[config.mk]
export PLATFORM = asap7
export DESIGN_NAME = serial_subtractor
export DESIGN_NICKNAME = d
export VERILOG_FILES = /design/src/rtl/arith_pkg.sv /design/src/rtl/full_subtractor_cell.sv /design/src/rtl/serial_subtractor.sv
export SDC_FILE = /design/constraint.sdc
export NUM_CORES = 1
export LEC_CHECK = 0
export BUFFER_PORTS_ARGS = -buffer_cell BUFx2_ASAP7_75t_R
export CAP_MARGIN = 20
export CORE_UTILIZATION = 45
export CORNER = WC
export CTS_CLUSTER_DIAMETER = 25
export CTS_CLUSTER_SIZE = 25
export DETAILED_ROUTE_END_ITERATION = 10
export PLACE_DENSITY = 0.64
export RECOVER_POWER = 50
export SYNTH_ARGS = -nofsm -noshare
export SYNTH_HDL_FRONTEND = slang
export SYNTH_SLANG_ARGS = --single-unit
[constraint.sdc]
# times in ps, capacitances in fF
create_clock -name clk -period 662 [get_ports clk]
set_input_delay 132.4 -clock clk [delete_from_list [all_inputs] [get_ports clk]]
set_output_delay 132.4 -clock clk [all_outputs]
set_load 1 [all_outputs]
[src/rtl/arith_pkg.sv]
// Shared definitions for the bit-serial arithmetic blocks: FSM state encoding.
package arith_pkg;

    localparam int unsigned STATE_W = 2;

    localparam logic [STATE_W-1:0] IDLE = 2'd0;
    localparam logic [STATE_W-1:0] RUN  = 2'd1;
    localparam logic [STATE_W-1:0] DONE = 2'd2;

endpackage

[src/rtl/full_subtractor_cell.sv]
// One-bit full subtractor: diff = a - b - borrow_in, with borrow out.
module full_subtractor_cell (
    input  logic a,
    input  logic b,
    input  logic borrow_in,
    output logic diff,
    output logic borrow_out
);

    assign diff       = a ^ b ^ borrow_in;
    assign borrow_out = (~a & b) | (~(a ^ b) & borrow_in);

endmodule

[src/rtl/serial_subtractor.sv]
// Bit-serial WIDTH-bit subtractor, LSB first, with valid/ready on both sides.
// Optional signed overflow output enabled by defining SERIAL_SUB_OVERFLOW_EN.
module serial_subtractor
    import arith_pkg::*;
#(
    parameter int unsigned WIDTH = 8
) (
    input  logic             clk,
    input  logic             rst,
    input  logic             in_valid,
    output logic             in_ready,
    input  logic [WIDTH-1:0] a,
    input  logic [WIDTH-1:0] b,
    input  logic             borrow_in,
    output logic             out_valid,
    input  logic             out_ready,
    output logic [WIDTH-1:0] diff,
`ifdef SERIAL_SUB_OVERFLOW_EN
    output logic             borrow_out,
    output logic             overflow
`else
    output logic             borrow_out
`endif
);

    localparam int unsigned      CNT_W    = $clog2(WIDTH);
    localparam int unsigned      RES_W    = WIDTH - 1;
    localparam logic [CNT_W-1:0] CNT_LAST = CNT_W'(WIDTH - 1);

    logic [STATE_W-1:0] r_state;
    logic [STATE_W-1:0] w_state_nxt;
    logic [WIDTH-1:0]   r_a;
    logic [WIDTH-1:0]   r_b;
    logic [RES_W-1:0]   r_res;
    logic [CNT_W-1:0]   r_cnt;
    logic               r_br;
    logic               w_accept;
    logic               w_last;
    logic               w_d;
    logic               w_br_nxt;
    logic               w_in_ready_nxt;
    logic               w_out_valid_nxt;

    assign w_accept = in_valid && in_ready;
    assign w_last   = (r_state == RUN) && (r_cnt == CNT_LAST);

    full_subtractor_cell u_cell (
        .a          (r_a[0]),
        .b          (r_b[0]),
        .borrow_in  (r_br),
        .diff       (w_d),
        .borrow_out (w_br_nxt)
    );

    // State register, handshake outputs registered alongside it
    always_ff @(posedge clk or posedge rst) begin
        if (rst) begin
            r_state   <= IDLE;
            in_ready  <= 1'b1;
            out_valid <= 1'b0;
        end else begin
            r_state   <= w_state_nxt;
            in_ready  <= w_in_ready_nxt;
            out_valid <= w_out_valid_nxt;
        end
    end

    always_comb begin
        w_state_nxt = r_state;
        case (r_state)
            IDLE:    if (w_accept) w_state_nxt = RUN;
            RUN:     if (r_cnt == CNT_LAST) w_state_nxt = DONE;
            DONE:    if (out_valid && out_ready) w_state_nxt = IDLE;
            default: w_state_nxt = IDLE;
        endcase
    end

    always_comb begin
        w_in_ready_nxt  = 1'b0;
        w_out_valid_nxt = 1'b0;
        w_in_ready_nxt  = (w_state_nxt == IDLE);
        w_out_valid_nxt = (w_state_nxt == DONE);
    end

    // Operand shifters, borrow flop, counter; result published only on the last bit
    always_ff @(posedge clk or posedge rst) begin
        if (rst) begin
            r_a        <= '0;
            r_b        <= '0;
            r_res      <= '0;
            r_br       <= 1'b0;
            r_cnt      <= '0;
            diff       <= '0;
            borrow_out <= 1'b0;
        end else if (w_accept) begin
            r_a   <= a;
            r_b   <= b;
            r_br  <= borrow_in;
            r_cnt <= '0;
        end else if (r_state == RUN) begin
            r_a   <= {1'b0, r_a[WIDTH-1:1]};
            r_b   <= {1'b0, r_b[WIDTH-1:1]};
            r_res <= RES_W'({w_d, r_res} >> 1);
            r_br  <= w_br_nxt;
            if (w_last) begin
                diff       <= {w_d, r_res};
                borrow_out <= w_br_nxt;
            end else begin
                r_cnt <= r_cnt + CNT_W'(1);
            end
        end
    end

`ifdef SERIAL_SUB_OVERFLOW_EN
    // On the last bit r_a[0]/r_b[0] hold the original operand MSBs
    always_ff @(posedge clk or posedge rst) begin
        if (rst) begin
            overflow <= 1'b0;
        end else if (w_last) begin
            overflow <= (r_a[0] != r_b[0]) && (w_d != r_a[0]);
        end
    end
`endif

endmodule

==> run summary, run 1 <==
The run finished, with violations left. The final reports fail on slew limit. The routed design could run at a clock period as short as 483.0 ps. The critical path class is register to output port. The fraction of the cycle the final worst path needs came out at between 70% and 80%. The sequential-to-total area share from yosys stat came out at roughly 52%. The die extent in x came out at slightly below 10 um. At the end of the flow the core is filled with cells to roughly 54%. Of the cells placed in the final design, the portion with a size suffix greater than 1 is between 20 and 25%.

The total inserted antenna cells came out at 0. In this run the tightest slew margin relative to its limit is -10.71%. The worst hold path terminates at r_b[1].

Power comes to approximately 0.27 mW. The number of post-CTS setup repair buffers is 0. Setup repair after global routing left no endpoint under its margin. The average instance area after synthesis came out at ~0.16 um2. The count of buffer and inverter cells on the critical path is 3. The worst register-to-register path ends at diff[7].

In this run the critical register-to-register path is launched from r_state[0]. The total area of sequential cells is roughly 15 um2. The count of hold-fix buffers inserted at cts is 0.

The area of placed instances is 32.95 um2. The number of nets still failing antenna checks after routing is 0. Summed over all layers, the routed wires come to 435 um. The peak ir drop on the vdd network is roughly 1600 uV. The finished cells cover approximately 34 um2.

The wire length of the first global-routing pass is around 770 um. The area share of the largest cell type after synthesis is a little over half. TritonCTS built the clock tree.

The tree is rooted in a BUFx2_ASAP7_75t_R. The startpoint of the lowest-slack hold path is b[1]. In this run the worst hold path is classified as input port to register. Port buffering added 31 buffers. Ranked by total cell area, the synthesized netlist is headed by DFFASRHQNx1_ASAP7_75t_R 52%, AND3x1_ASAP7_75t_R 8.0%, AOI211x1_ASAP7_75t_R 8.0%, AOI21x1_ASAP7_75t_R 7.0%, AO21x1_ASAP7_75t_R 5.6%.

The final count of pins violating max slew is 28. Entering global routing, the biggest net connects 35 pins. The highest attainable clock frequency came out at 2.070 GHz. In the routed design, unresolved DRC markers number 0. The portion of total power attributed to sequential cells came out at between 40 and 50%. The final worst hold slack is approximately 75 ps. The full die area came out at 98.64 um2.

The number of detailed-route iterations in the first pass is 2. The netlist area before placement came out at around 28 um2. The number of fill cells came out at 361. The number of nets in the final layout is approximately 270.

The deepest level of the CTS H-tree is 2. The kind of end point of the critical path is an output port. After detailed routing, the average wire length per cell comes to 1.436 um.

Adding up every negative setup slack in the final design gives 0 ps. The layout overhead on the synthesized area came out at 18.69%. STA classifies the critical path startpoint as a register. The count of clock tree sinks is 39.

The worst-skew pair later-pin latency is about 80 ps. The setup check on the worst reg-to-reg path leaves a slack of roughly 180 ps. The number of failing hold endpoints at the final stage came out at 0. At the pin with the least slew margin, the transition time is about 350 ps. The vias after detailed routing came out at about 1,800. The core area came out at 61.73 um2. Summed over all nets, the switching power comes to approximately 0.099 mW.

The worst hold path passes through 2 cells. Setup violations remaining at the end of the flow were counted as 0. The number of instances in the synthesized netlist is 177. The largest individual stage delay along the critical path comes from the cell DFFASRHQNx1_ASAP7_75t_R. The switching fraction of total power is between 30% and 40%.

The largest fanout on the critical path came out at 13. The number of clock buffers inserted by TritonCTS is 5. The total congestion overflow is 0. In this run, the combinational gates consume 46.6% of the power.

For this configuration, the core starts out at a cell density of 45.87%. The count of max-cap constraint violations came out at 0. The part of the power in the clock network came out at about 11%. The quantity of gates resized following cts came out at 0. STA puts the critical path data arrival time at 351 ps. Broken down by cell family, the worst path's largest delay share belongs to flip-flops. The synthesized flop and latch total came out at 39. The cell taking the most area after synthesis is DFFASRHQNx1_ASAP7_75t_R.

The HPWL after detailed placement is 327 um. On the final layout, the worst clock skew is 8.206 ps. The largest incremental delay on the critical path is ~140 ps. The last weighted congestion value of the routability-driven placer is approximately 0.50. The number of rows created at floorplan came out at 29. In this run, distinct cell masters in the synthesized netlist total 26. After detailed routing, the number of vias per cell comes to between 5 and 6. The reported leakage power came out at 266.6 nW. The internal power consumption is 0.1724 mW. For the worst flop-to-flop path, the logic depth is 4.

The combined global-route utilization of all metal layers came out at 6.019%. The DRC violation total after the first TritonRoute iteration came out at 14. The total number of yosys warnings came out at 1.

The clock transition at the register clock pins on the worst setup and hold paths after CTS came out at ~52 ps. The largest buffer count on any clock path is 2. The critical path goes through BUFx2 > INVx1 > BUFx2. By instance count, the cell type seen most on the critical path is BUFx2_ASAP7_75t_R. The power density of the placed cells is 8096 nW/um2. The critical path required time is between 500 and 600 ps.

The height of the die is approximately 9.9 um. The top-level port count came out at 32. The combined area of the multi-input logic cells is approximately 11 um2.

The number of global-route vias before repair came out at ~1,800.
## per-layer routing
metal  vias to the layer above  track usage (%)  routed length [um]
M1                         702                -                   -
M2                         992            12.59                 161
M3                          61            11.81                 219
M4                          19            2.978                  36
M5                           0            2.200                  17
M6                           0                0                   0
M7                           -                0                   0
## worst max path at each step
| stage | cells after the start | from | to |
|---|---|---|---|
| 2_1_floorplan | 1 | rst | in_ready |
| 3_3_place_gp | 5 | in_valid | diff[7] |
| 3_5_place_dp | 5 | in_valid | diff[7] |
| 4_1_cts | 3 | out_valid | out_valid |
| 5_1_grt | 3 | out_valid | out_valid |
| 6_report | 3 | out_valid | out_valid |
## cell usage after synthesis (all sizes together)
cell type,number
DFFASRHQN,39
AND3,26
INV,21
AO21,18
AOI21,17
AOI211,13
BUF,13
OA21,10
AND2,3
NAND2,3
OA211,3
OR3,3
OAI21,2
AND4,1
AO22,1
AOI22,1
FA,1
NOR2,1
TIEHI,1
## area by class of cell
| cell class | count | share of cell area [%] |
|---|---|---|
| inverter | 21 | 2.777 |
| tie | 39 | 5.076 |
| clock buffer | 8 | 2.126 |
| timing repair buffer | 35 | 7.592 |
| tap | 58 | 5.033 |
| sequential | 39 | 43.99 |
| multi-input combinational | 103 | 33.41 |
## through the flow
| stage | instances | worst slack [ps] |
|---|---|---|
| 2_1_floorplan | 215 | 288.6 |
| 3_3_place_gp | 295 | 243.0 |
| 3_5_place_dp | 295 | 240.2 |
| 4_1_cts | 303 | 173.3 |
| 5_1_grt | 303 | 159.4 |
| 6_report | 303 | 179.0 |
## cells by family (layout without fill, tap and decap cells)
group,Yosys count,in the layout,share of synthesized area (%)
buffers and inverters,34,64,7.981
adder cells (fa/ha/maj),1,1,0.7209
other,1,39,0.1545
AND/OR/NAND/NOR,37,37,11.69
AO/OA/AOI/OAI,65,65,27.24
flip-flops,39,39,52.21
## registers in the layout (all words and copies together), names as in the netlist, 3 cells and up
register and cells:
diff 8, r_a 8, r_b 8, r_cnt 3, r_res 7
## cell usage in the layout, fill, tap and decap left out
master                    n
INVx2_ASAP7_75t_R         1
NOR2x1_ASAP7_75t_R        1
OA211x2_ASAP7_75t_R       3
BUFx2_ASAP7_75t_R        42
OR3x1_ASAP7_75t_R         3
NAND2x1_ASAP7_75t_R       2
OAI21x1_ASAP7_75t_R       2
INVx1_ASAP7_75t_R        20
AND2x2_ASAP7_75t_R        3
AND4x1_ASAP7_75t_R        1
TIEHIx1_ASAP7_75t_R      39
AO21x1_ASAP7_75t_R       18
DFFASRHQNx1_ASAP7_75t_R  39
OA21x2_ASAP7_75t_R       10
AOI211x1_ASAP7_75t_R     13
AOI21x1_ASAP7_75t_R      17
FAx1_ASAP7_75t_R          1
AO22x1_ASAP7_75t_R        1
AND3x1_ASAP7_75t_R       26
BUFx10_ASAP7_75t_R        1
NAND2x2_ASAP7_75t_R       1
AOI22x1_ASAP7_75t_R       1
## power by group through the flow
stage / Combinational (mW) / Sequential [mW] / Clock (mW)
final: 0.127 / 0.116 / 0.0297
after global routing: 0.136 / 0.118 / 0.0323
after floorplan: 0.122 / 0.115 / 0
after detailed placement: 0.128 / 0.118 / 0
after global placement: 0.127 / 0.118 / 0
after CTS: 0.128 / 0.116 / 0.0305
(Power assumes the default switching activity.)
==> inputs of run 2 (changes only) <==
Settings changed: PLACE_DENSITY 0.64 to 0.66.
Clock period 662 ps to 435 ps, I/O delays scaled along.
==> run 2 against run 1 <==
  * The run now ends clean
  * Count of clock-buffer cells in the layout down 1
  * Sequential power up 52%
  * Highest routed layer unchanged
  * Die area unchanged
  * Largest power group unchanged
  * Design area up 1.5%
  * Clock skew up 0.35 ps
==> run summary, run 2 (synthesis gave the netlist of run 1 again) <==
The part of the power in the clock network is about an eighth. The count of clock tree sinks came out at 39. The fraction of the core area covered by cells at the end of the flow is 55.27%. The region available for standard cell placement spans just over 60 um2. The critical path goes through BUFx2 > INVx1 > BUFx2.

The final count of pins violating max slew was 0. The relative slew slack came out at between 10% and 20%. The critical path starts at out_valid. The proportion of power drawn by combinational gates is 46.6%.

The H-tree was split into 2 levels. The quantity of gates resized following cts is 0. The cell sitting at the root of the clock tree is a BUFx2_ASAP7_75t_R. The number of post-CTS setup repair buffers is 0. Data on the critical path arrives at its endpoint at between 200 and 300 ps. The total congestion overflow came out at 0. The number of nets still failing antenna checks after routing is 0. The TritonCTS clock tree is built. The number of rows created at floorplan came out at 29.

The number of clock buffers inserted by TritonCTS came out at 5. In this run the static leakage power is approximately 280 nW. The wire length of the first global-routing pass is 777 um. The worst register-to-register path begins at r_state[0].

The clock transition at the register clock pins on the worst setup and hold paths after CTS is 54 ps. The number of failing hold endpoints at the final stage is 0. The worst path in the final design needs a cycle of around 380 ps, including I/O delays and setup.

The run finished with clean final reports. The full die area came out at about 99 um2. The measured slew at the worst slew-check pin is roughly 270 ps. The layout overhead on the synthesized area came out at 20.50%.

The internal power consumption is between 0.2 and 0.3 mW. The final sum of negative setup slack came out at 0 ps. The switching fraction of total power came out at a little over a third.

The combined global-route utilization of all metal layers came out at between 6 and 7%. Across the whole layout, storage elements account for 14.78 um2. The critical path launch point type is a register. After detailed routing, the total wire length is 450 um.

For this design, the slowest cell found on the critical path is DFFASRHQNx1_ASAP7_75t_R. The top-level port count came out at 32. Dividing the detail-routed wire length by the instance count gives roughly 1.5 um.

The number of nets in the final layout came out at 270. The height of the die is around 9.9 um. Setup repair after global routing left no endpoint under its margin. The number of detailed-route iterations in the first pass is 2. Timing analysis after detailed placement gives a worst setup slack of between 60 and 70 ps.

The fraction of the cycle the final worst path needs came out at ~87%. Across the run, the number of max-cap violations was 0. After filler insertion, the fill cell instance count of the layout stands at roughly 320. The largest net degree at the start of global routing came out at 22.

The worst setup margin came out at 56.20 ps. Timing would allow up to 2.640 GHz. Port buffering added 31 buffers. The power density of the placed cells is 12,430 nW/um2.

The completed layout was analyzed and its total power is roughly 0.42 mW. In the routed design, unresolved DRC markers number 0. IR analysis of the VDD net gives a maximum drop of 2994 uV.

The combined area of the multi-input logic cells is ~11 um2. The final number of setup-violating endpoints came out at 0. In the final layout, the registers with the most flip-flops are diff (8), r_a (8), r_b (8). The number of global-route vias before repair is approximately 1,700. The final clock skew came out at approximately 8.6 ps. The critical path required time came out at between 300 and 400 ps. The DRC violation total after the first TritonRoute iteration is 41. The cell repeated most along the worst path is BUFx2_ASAP7_75t_R. The min-delay analysis places its worst path in the category input port to register. For this block, the via count after detailed routing is ~1,800. At the end of routability-driven placement, the weighted congestion stood at 0.4972.

The fraction of final layout cells with drive strength greater than 1 is 26.51%. The startpoint of the lowest-slack hold path is b[2]. For this run, the slowest stage of the critical path takes between 100 and 150 ps. The count of hold-fix buffers inserted at cts is 0. The leading cell type in the layout, fill and taps excluded is BUFx2_ASAP7_75t_R. The repair_antennas step left the layout with diodes totalling 0.

The largest fanout on the critical path came out at 5. The portion of total power attributed to sequential cells is approximately two fifths. In this run the power spent charging and discharging nets is ~0.16 mW. The post-DP HPWL came out at around 340 um. The die extent in x came out at 9.932 um. The critical path class is register to output port. The kind of end point of the critical path is an output port. The worst-skew pair later-pin latency is between 70 and 80 ps. The starting density of the core came out at 45.87%. The library cells used most frequently in the layout, excluding fill and tap cells, are 43 x BUFx2_ASAP7_75t_R, 39 x DFFASRHQNx1_ASAP7_75t_R, 39 x TIEHIx1_ASAP7_75t_R.

In the routed layout, each cell is associated on average with a via count of slightly below 6. The largest buffer count on any clock path came out at 2.
==> run 2: worst max-delay path, delay by kind of cell (launching register included) <==
family / cells / cell delay [ps]
buffers and inverters: 3 / 96
flip-flops: 1 / 118
==> run 2: final timing paths <==
check	to	slack (ps)	depth (start not counted)
max in group asynchronous	diff[2]	187	3
min	r_b[2]	29	2
min in group asynchronous	r_cnt[2]	67	2
max reg2reg	diff[1]	59	5
max	out_valid	56	3
min reg2reg	r_res[4]	81	1
==> run 2: per-stage QoR <==
| stage | instances | cell area (um2) | hold slack, ps |
|---|---|---|---|
| 6_report | 307 | 34.12 | 29.05 |
| 2_1_floorplan | 215 | 29.98 | 80.91 |
| 3_5_place_dp | 299 | 33.33 | 84.77 |
| 5_1_grt | 307 | 34.12 | 20.91 |
| 4_1_cts | 307 | 34.15 | 26.06 |
| 3_3_place_gp | 299 | 33.33 | 84.21 |
==> run 2: area by class of cell <==
type	instances	area share, %
clock buffers	7	2.179
clock inverters	1	0.2137
inverters	21	2.863
multi-input cells	103	32.91
flip-flops and latches	39	43.33
well taps	58	4.957
tie cells	39	5.000
repair buffers	39	8.547
==> run 2: layer usage <==
metal / track usage, % / wire length (um)
M6: 0 / 0
M3: 11.94 / 228
M5: 2.114 / 20
M2: 13.08 / 169
M4: 2.812 / 32
M7: 0 / 0
==> run 2: power groups by stage <==
stage	combinational [mW]	sequential (mW)	clock, mW
2_1_floorplan	0.185	0.175	0
3_3_place_gp	0.198	0.179	0
3_5_place_dp	0.199	0.179	0
4_1_cts	0.200	0.176	0.0516
5_1_grt	0.212	0.179	0.0541
6_report	0.198	0.176	0.0506
==> inputs of run 3 (changes only) <==
Settings changed: BUFFER_PORTS_ARGS -buffer_cell BUFx2_ASAP7_75t_R to -buffer_cell BUFx4_ASAP7_75t_R, CORE_UTILIZATION 45 to 40, PLACE_DENSITY 0.66 to 0.6.
==> run 3 against run 2 <==
  * Global-route usage decreased by 0.39 points
  * Critical path depth unchanged
  * Non-clock buffer count decreased by 1
  * Sequential power about the same
  * Critical endpoint unchanged
  * Routed wire length increased by 5.6%
  * Sequential share of layout area decreased by 1.0 points
  * Clock skew decreased by 1.3 ps
  * Worst setup slack got worse by 27 ps
==> run summary, run 3 (synthesis gave the netlist of run 1 again) <==
The flow ran to the end, and the final reports show no timing, DRC or antenna violations. In the final layout, the registers with the most flip-flops are diff (8), r_a (8), r_b (8). STA classifies the critical path startpoint as a register. The internal power consumption came out at about 0.28 mW. In this run the clock root is driven by a BUFx2_ASAP7_75t_R. The top-level port count is 32. The data arrival time of the worst path came out at 319 ps. Once the floorplan was initialized, standard cells occupied between 40% and 50% of the core. The cell count of the worst reg-to-reg path came out at 5. The DRC violation total after the first TritonRoute iteration is 62. Summed over all layers, the routed wires come to about 480 um. The die extent in x is ~10 um. The part of the power in the clock network came out at 11.3%.

The clock transition at the register clock pins on the worst setup and hold paths after CTS came out at 55 ps. The reported leakage power came out at slightly below 300 nW. The first global-routing pass estimated between 800 and 900 um of wire.

Row generation in the floorplan step produced 30 rows. The fraction of the cycle the final worst path needs is around 93%. The number of nets in the final layout is 269. The final clock skew came out at 7.256 ps.

The number of standard cells in the layout, taps in and fillers out came out at slightly above 300. The post-placement cell count is 300. The full die area is about 110 um2. The critical path in this run is classified as register to output port. The routed design uses 48 um of M4 wire.

The final count of pins violating max slew came to 0. The total area inside the core boundary comes to about 68 um2. The number of vias per cell came out at just over 6.

The relative slew slack is 9.729%. Net switching is a little over a third of the power. The total congestion overflow is 0.

The worst-skew pair later-pin latency came out at approximately 78 ps. Counting I/O delays and the setup requirement, the final critical path takes about 400 ps. The final sum of negative setup slack is 0 ps.

The number of global-route vias before repair is between 1,500 and 2,000. In this run the power spent charging and discharging nets is 0.1555 mW. The number of nets still failing antenna checks after routing came out at 0. The path type of the worst min-delay path is input port to register. The largest net degree at the start of global routing came out at 23. TritonCTS built the clock tree. The final number of setup-violating endpoints is 0. CTS saw 39 sinks.

The peak ir drop on the vdd network came out at approximately 2500 uV. STA classifies the critical path endpoint as an output port. In the layout the commonest cells are 39 x DFFASRHQNx1_ASAP7_75t_R, 39 x TIEHIx1_ASAP7_75t_R, 31 x BUFx4_ASAP7_75t_R. The last weighted congestion value of the routability-driven placer came out at around 0.5. The largest buffer count on any clock path came out at 2. The hold path depth is 2. The H-tree was split into 2 levels. The share of total power dissipated in combinational logic is between 40% and 50%. The count of hold-fix buffers inserted at cts is 0.

The power density of the placed cells is roughly 12,000 nW/um2. After detailed routing, the M3 layer carries approximately 230 um of wire. The total of buffers placed on input and output ports is 31.

After detailed routing, the wire length on M2 is about 180 um. The vias after detailed routing came out at around 1,900. The count of max-cap constraint violations came out at 0. The height of the die came out at roughly 10 um. For this run, design rule violations remaining after detail routing come to 0.

Setup repair after global routing left no endpoint under its margin. The total inserted antenna cells is 0. The number of clock buffers added by TritonCTS is 5. The combined global-route utilization of all metal layers came out at under 10%.

The critical path required time is roughly 350 ps. The measured slew at the worst slew-check pin came out at 288.9 ps. The number of failing hold endpoints at the final stage is 0.

Before antenna repair, the detailed router went through 2 iterations. The layout overhead on the synthesized area came out at 23.48%. The largest fanout on the critical path is 19.

The highest attainable clock frequency is 2.463 GHz. The post-DP HPWL came out at 360.8 um. The portion of total power attributed to sequential cells came out at 41.1%. The mean routed wirelength per cell came out at 1.542 um. The fraction of final layout cells with drive strength greater than 1 is a little over a quarter.
## run 3: cell count changes in the layout (fill, tap and decap cells not counted), sizes merged
cell	change
INV	-1
## run 3: final cells by class
| type | count | area [um2] |
|---|---|---|
| multi-input cells | 103 | 11.23 |
| repair buffers | 38 | 3.732 |
| clock buffers | 8 | 0.7873 |
| fillers | 388 | 32.83 |
| inverters | 21 | 0.9769 |
| flip-flops and latches | 39 | 14.78 |
| well taps | 60 | 1.750 |
| tie cells | 39 | 1.706 |
## run 3: routing by layer
metal | global-route usage [%] | part of all wire (%)
M4 | 2.624 | 10
M6 | 0 | 0
M7 | 0 | 0
M2 | 12.98 | 37
M5 | 1.998 | 4.0
M3 | 10.54 | 48
## run 3: worst paths after layout
kind | startpoint | end | slack [ps]
setup / recovery | out_valid | out_valid | 29
hold / removal | b[2] | r_b[2] | 41
setup reg to reg | r_state[0] | r_cnt[1] | 59
hold reg to reg | borrow_out | borrow_out | 82
max in group asynchronous | rst | borrow_out | 167
min in group asynchronous | rst | r_a[3] | 86
## run 3: power groups by stage
stage	sequential [mW]	clock, mW	combinational [mW]
global placement	0.180	0	0.205
floorplan	0.175	0	0.185
detailed placement	0.180	0	0.207
global route	0.180	0.0521	0.218
CTS	0.177	0.0495	0.207
finish	0.177	0.0488	0.205
## run 3: timing repair
item | CTS | global route
setup buffers | 0 | 0
resized for setup | 0 | 1
endpoints found under the setup margin | 0 | 1
## run 3: stage by stage
step / hold slack [ps] / util [%] / instance area [um2] / worst slack (ps) / total power, mW
after floorplan: 80.91 / - / 29.98 / 88.52 / 0.3597
after global placement: 84.01 / 50.47 / 34.22 / 68.40 / 0.3846
after detailed placement: 83.75 / 50.47 / 34.22 / 63.65 / 0.3865
after CTS: 39.14 / 51.63 / 35.01 / 5.730 / 0.4336
after global routing: 32.42 / 51.57 / 34.96 / 13.74 / 0.4501
final: 40.92 / 51.57 / 34.96 / 29.00 / 0.4308
## run 3: critical path, stage by stage (launching register included)
cell	delay (ps)
DFFASRHQNx1_ASAP7_75t_R	111
BUFx3_ASAP7_75t_R	65
INVx1_ASAP7_75t_R	22
BUFx4_ASAP7_75t_R	42
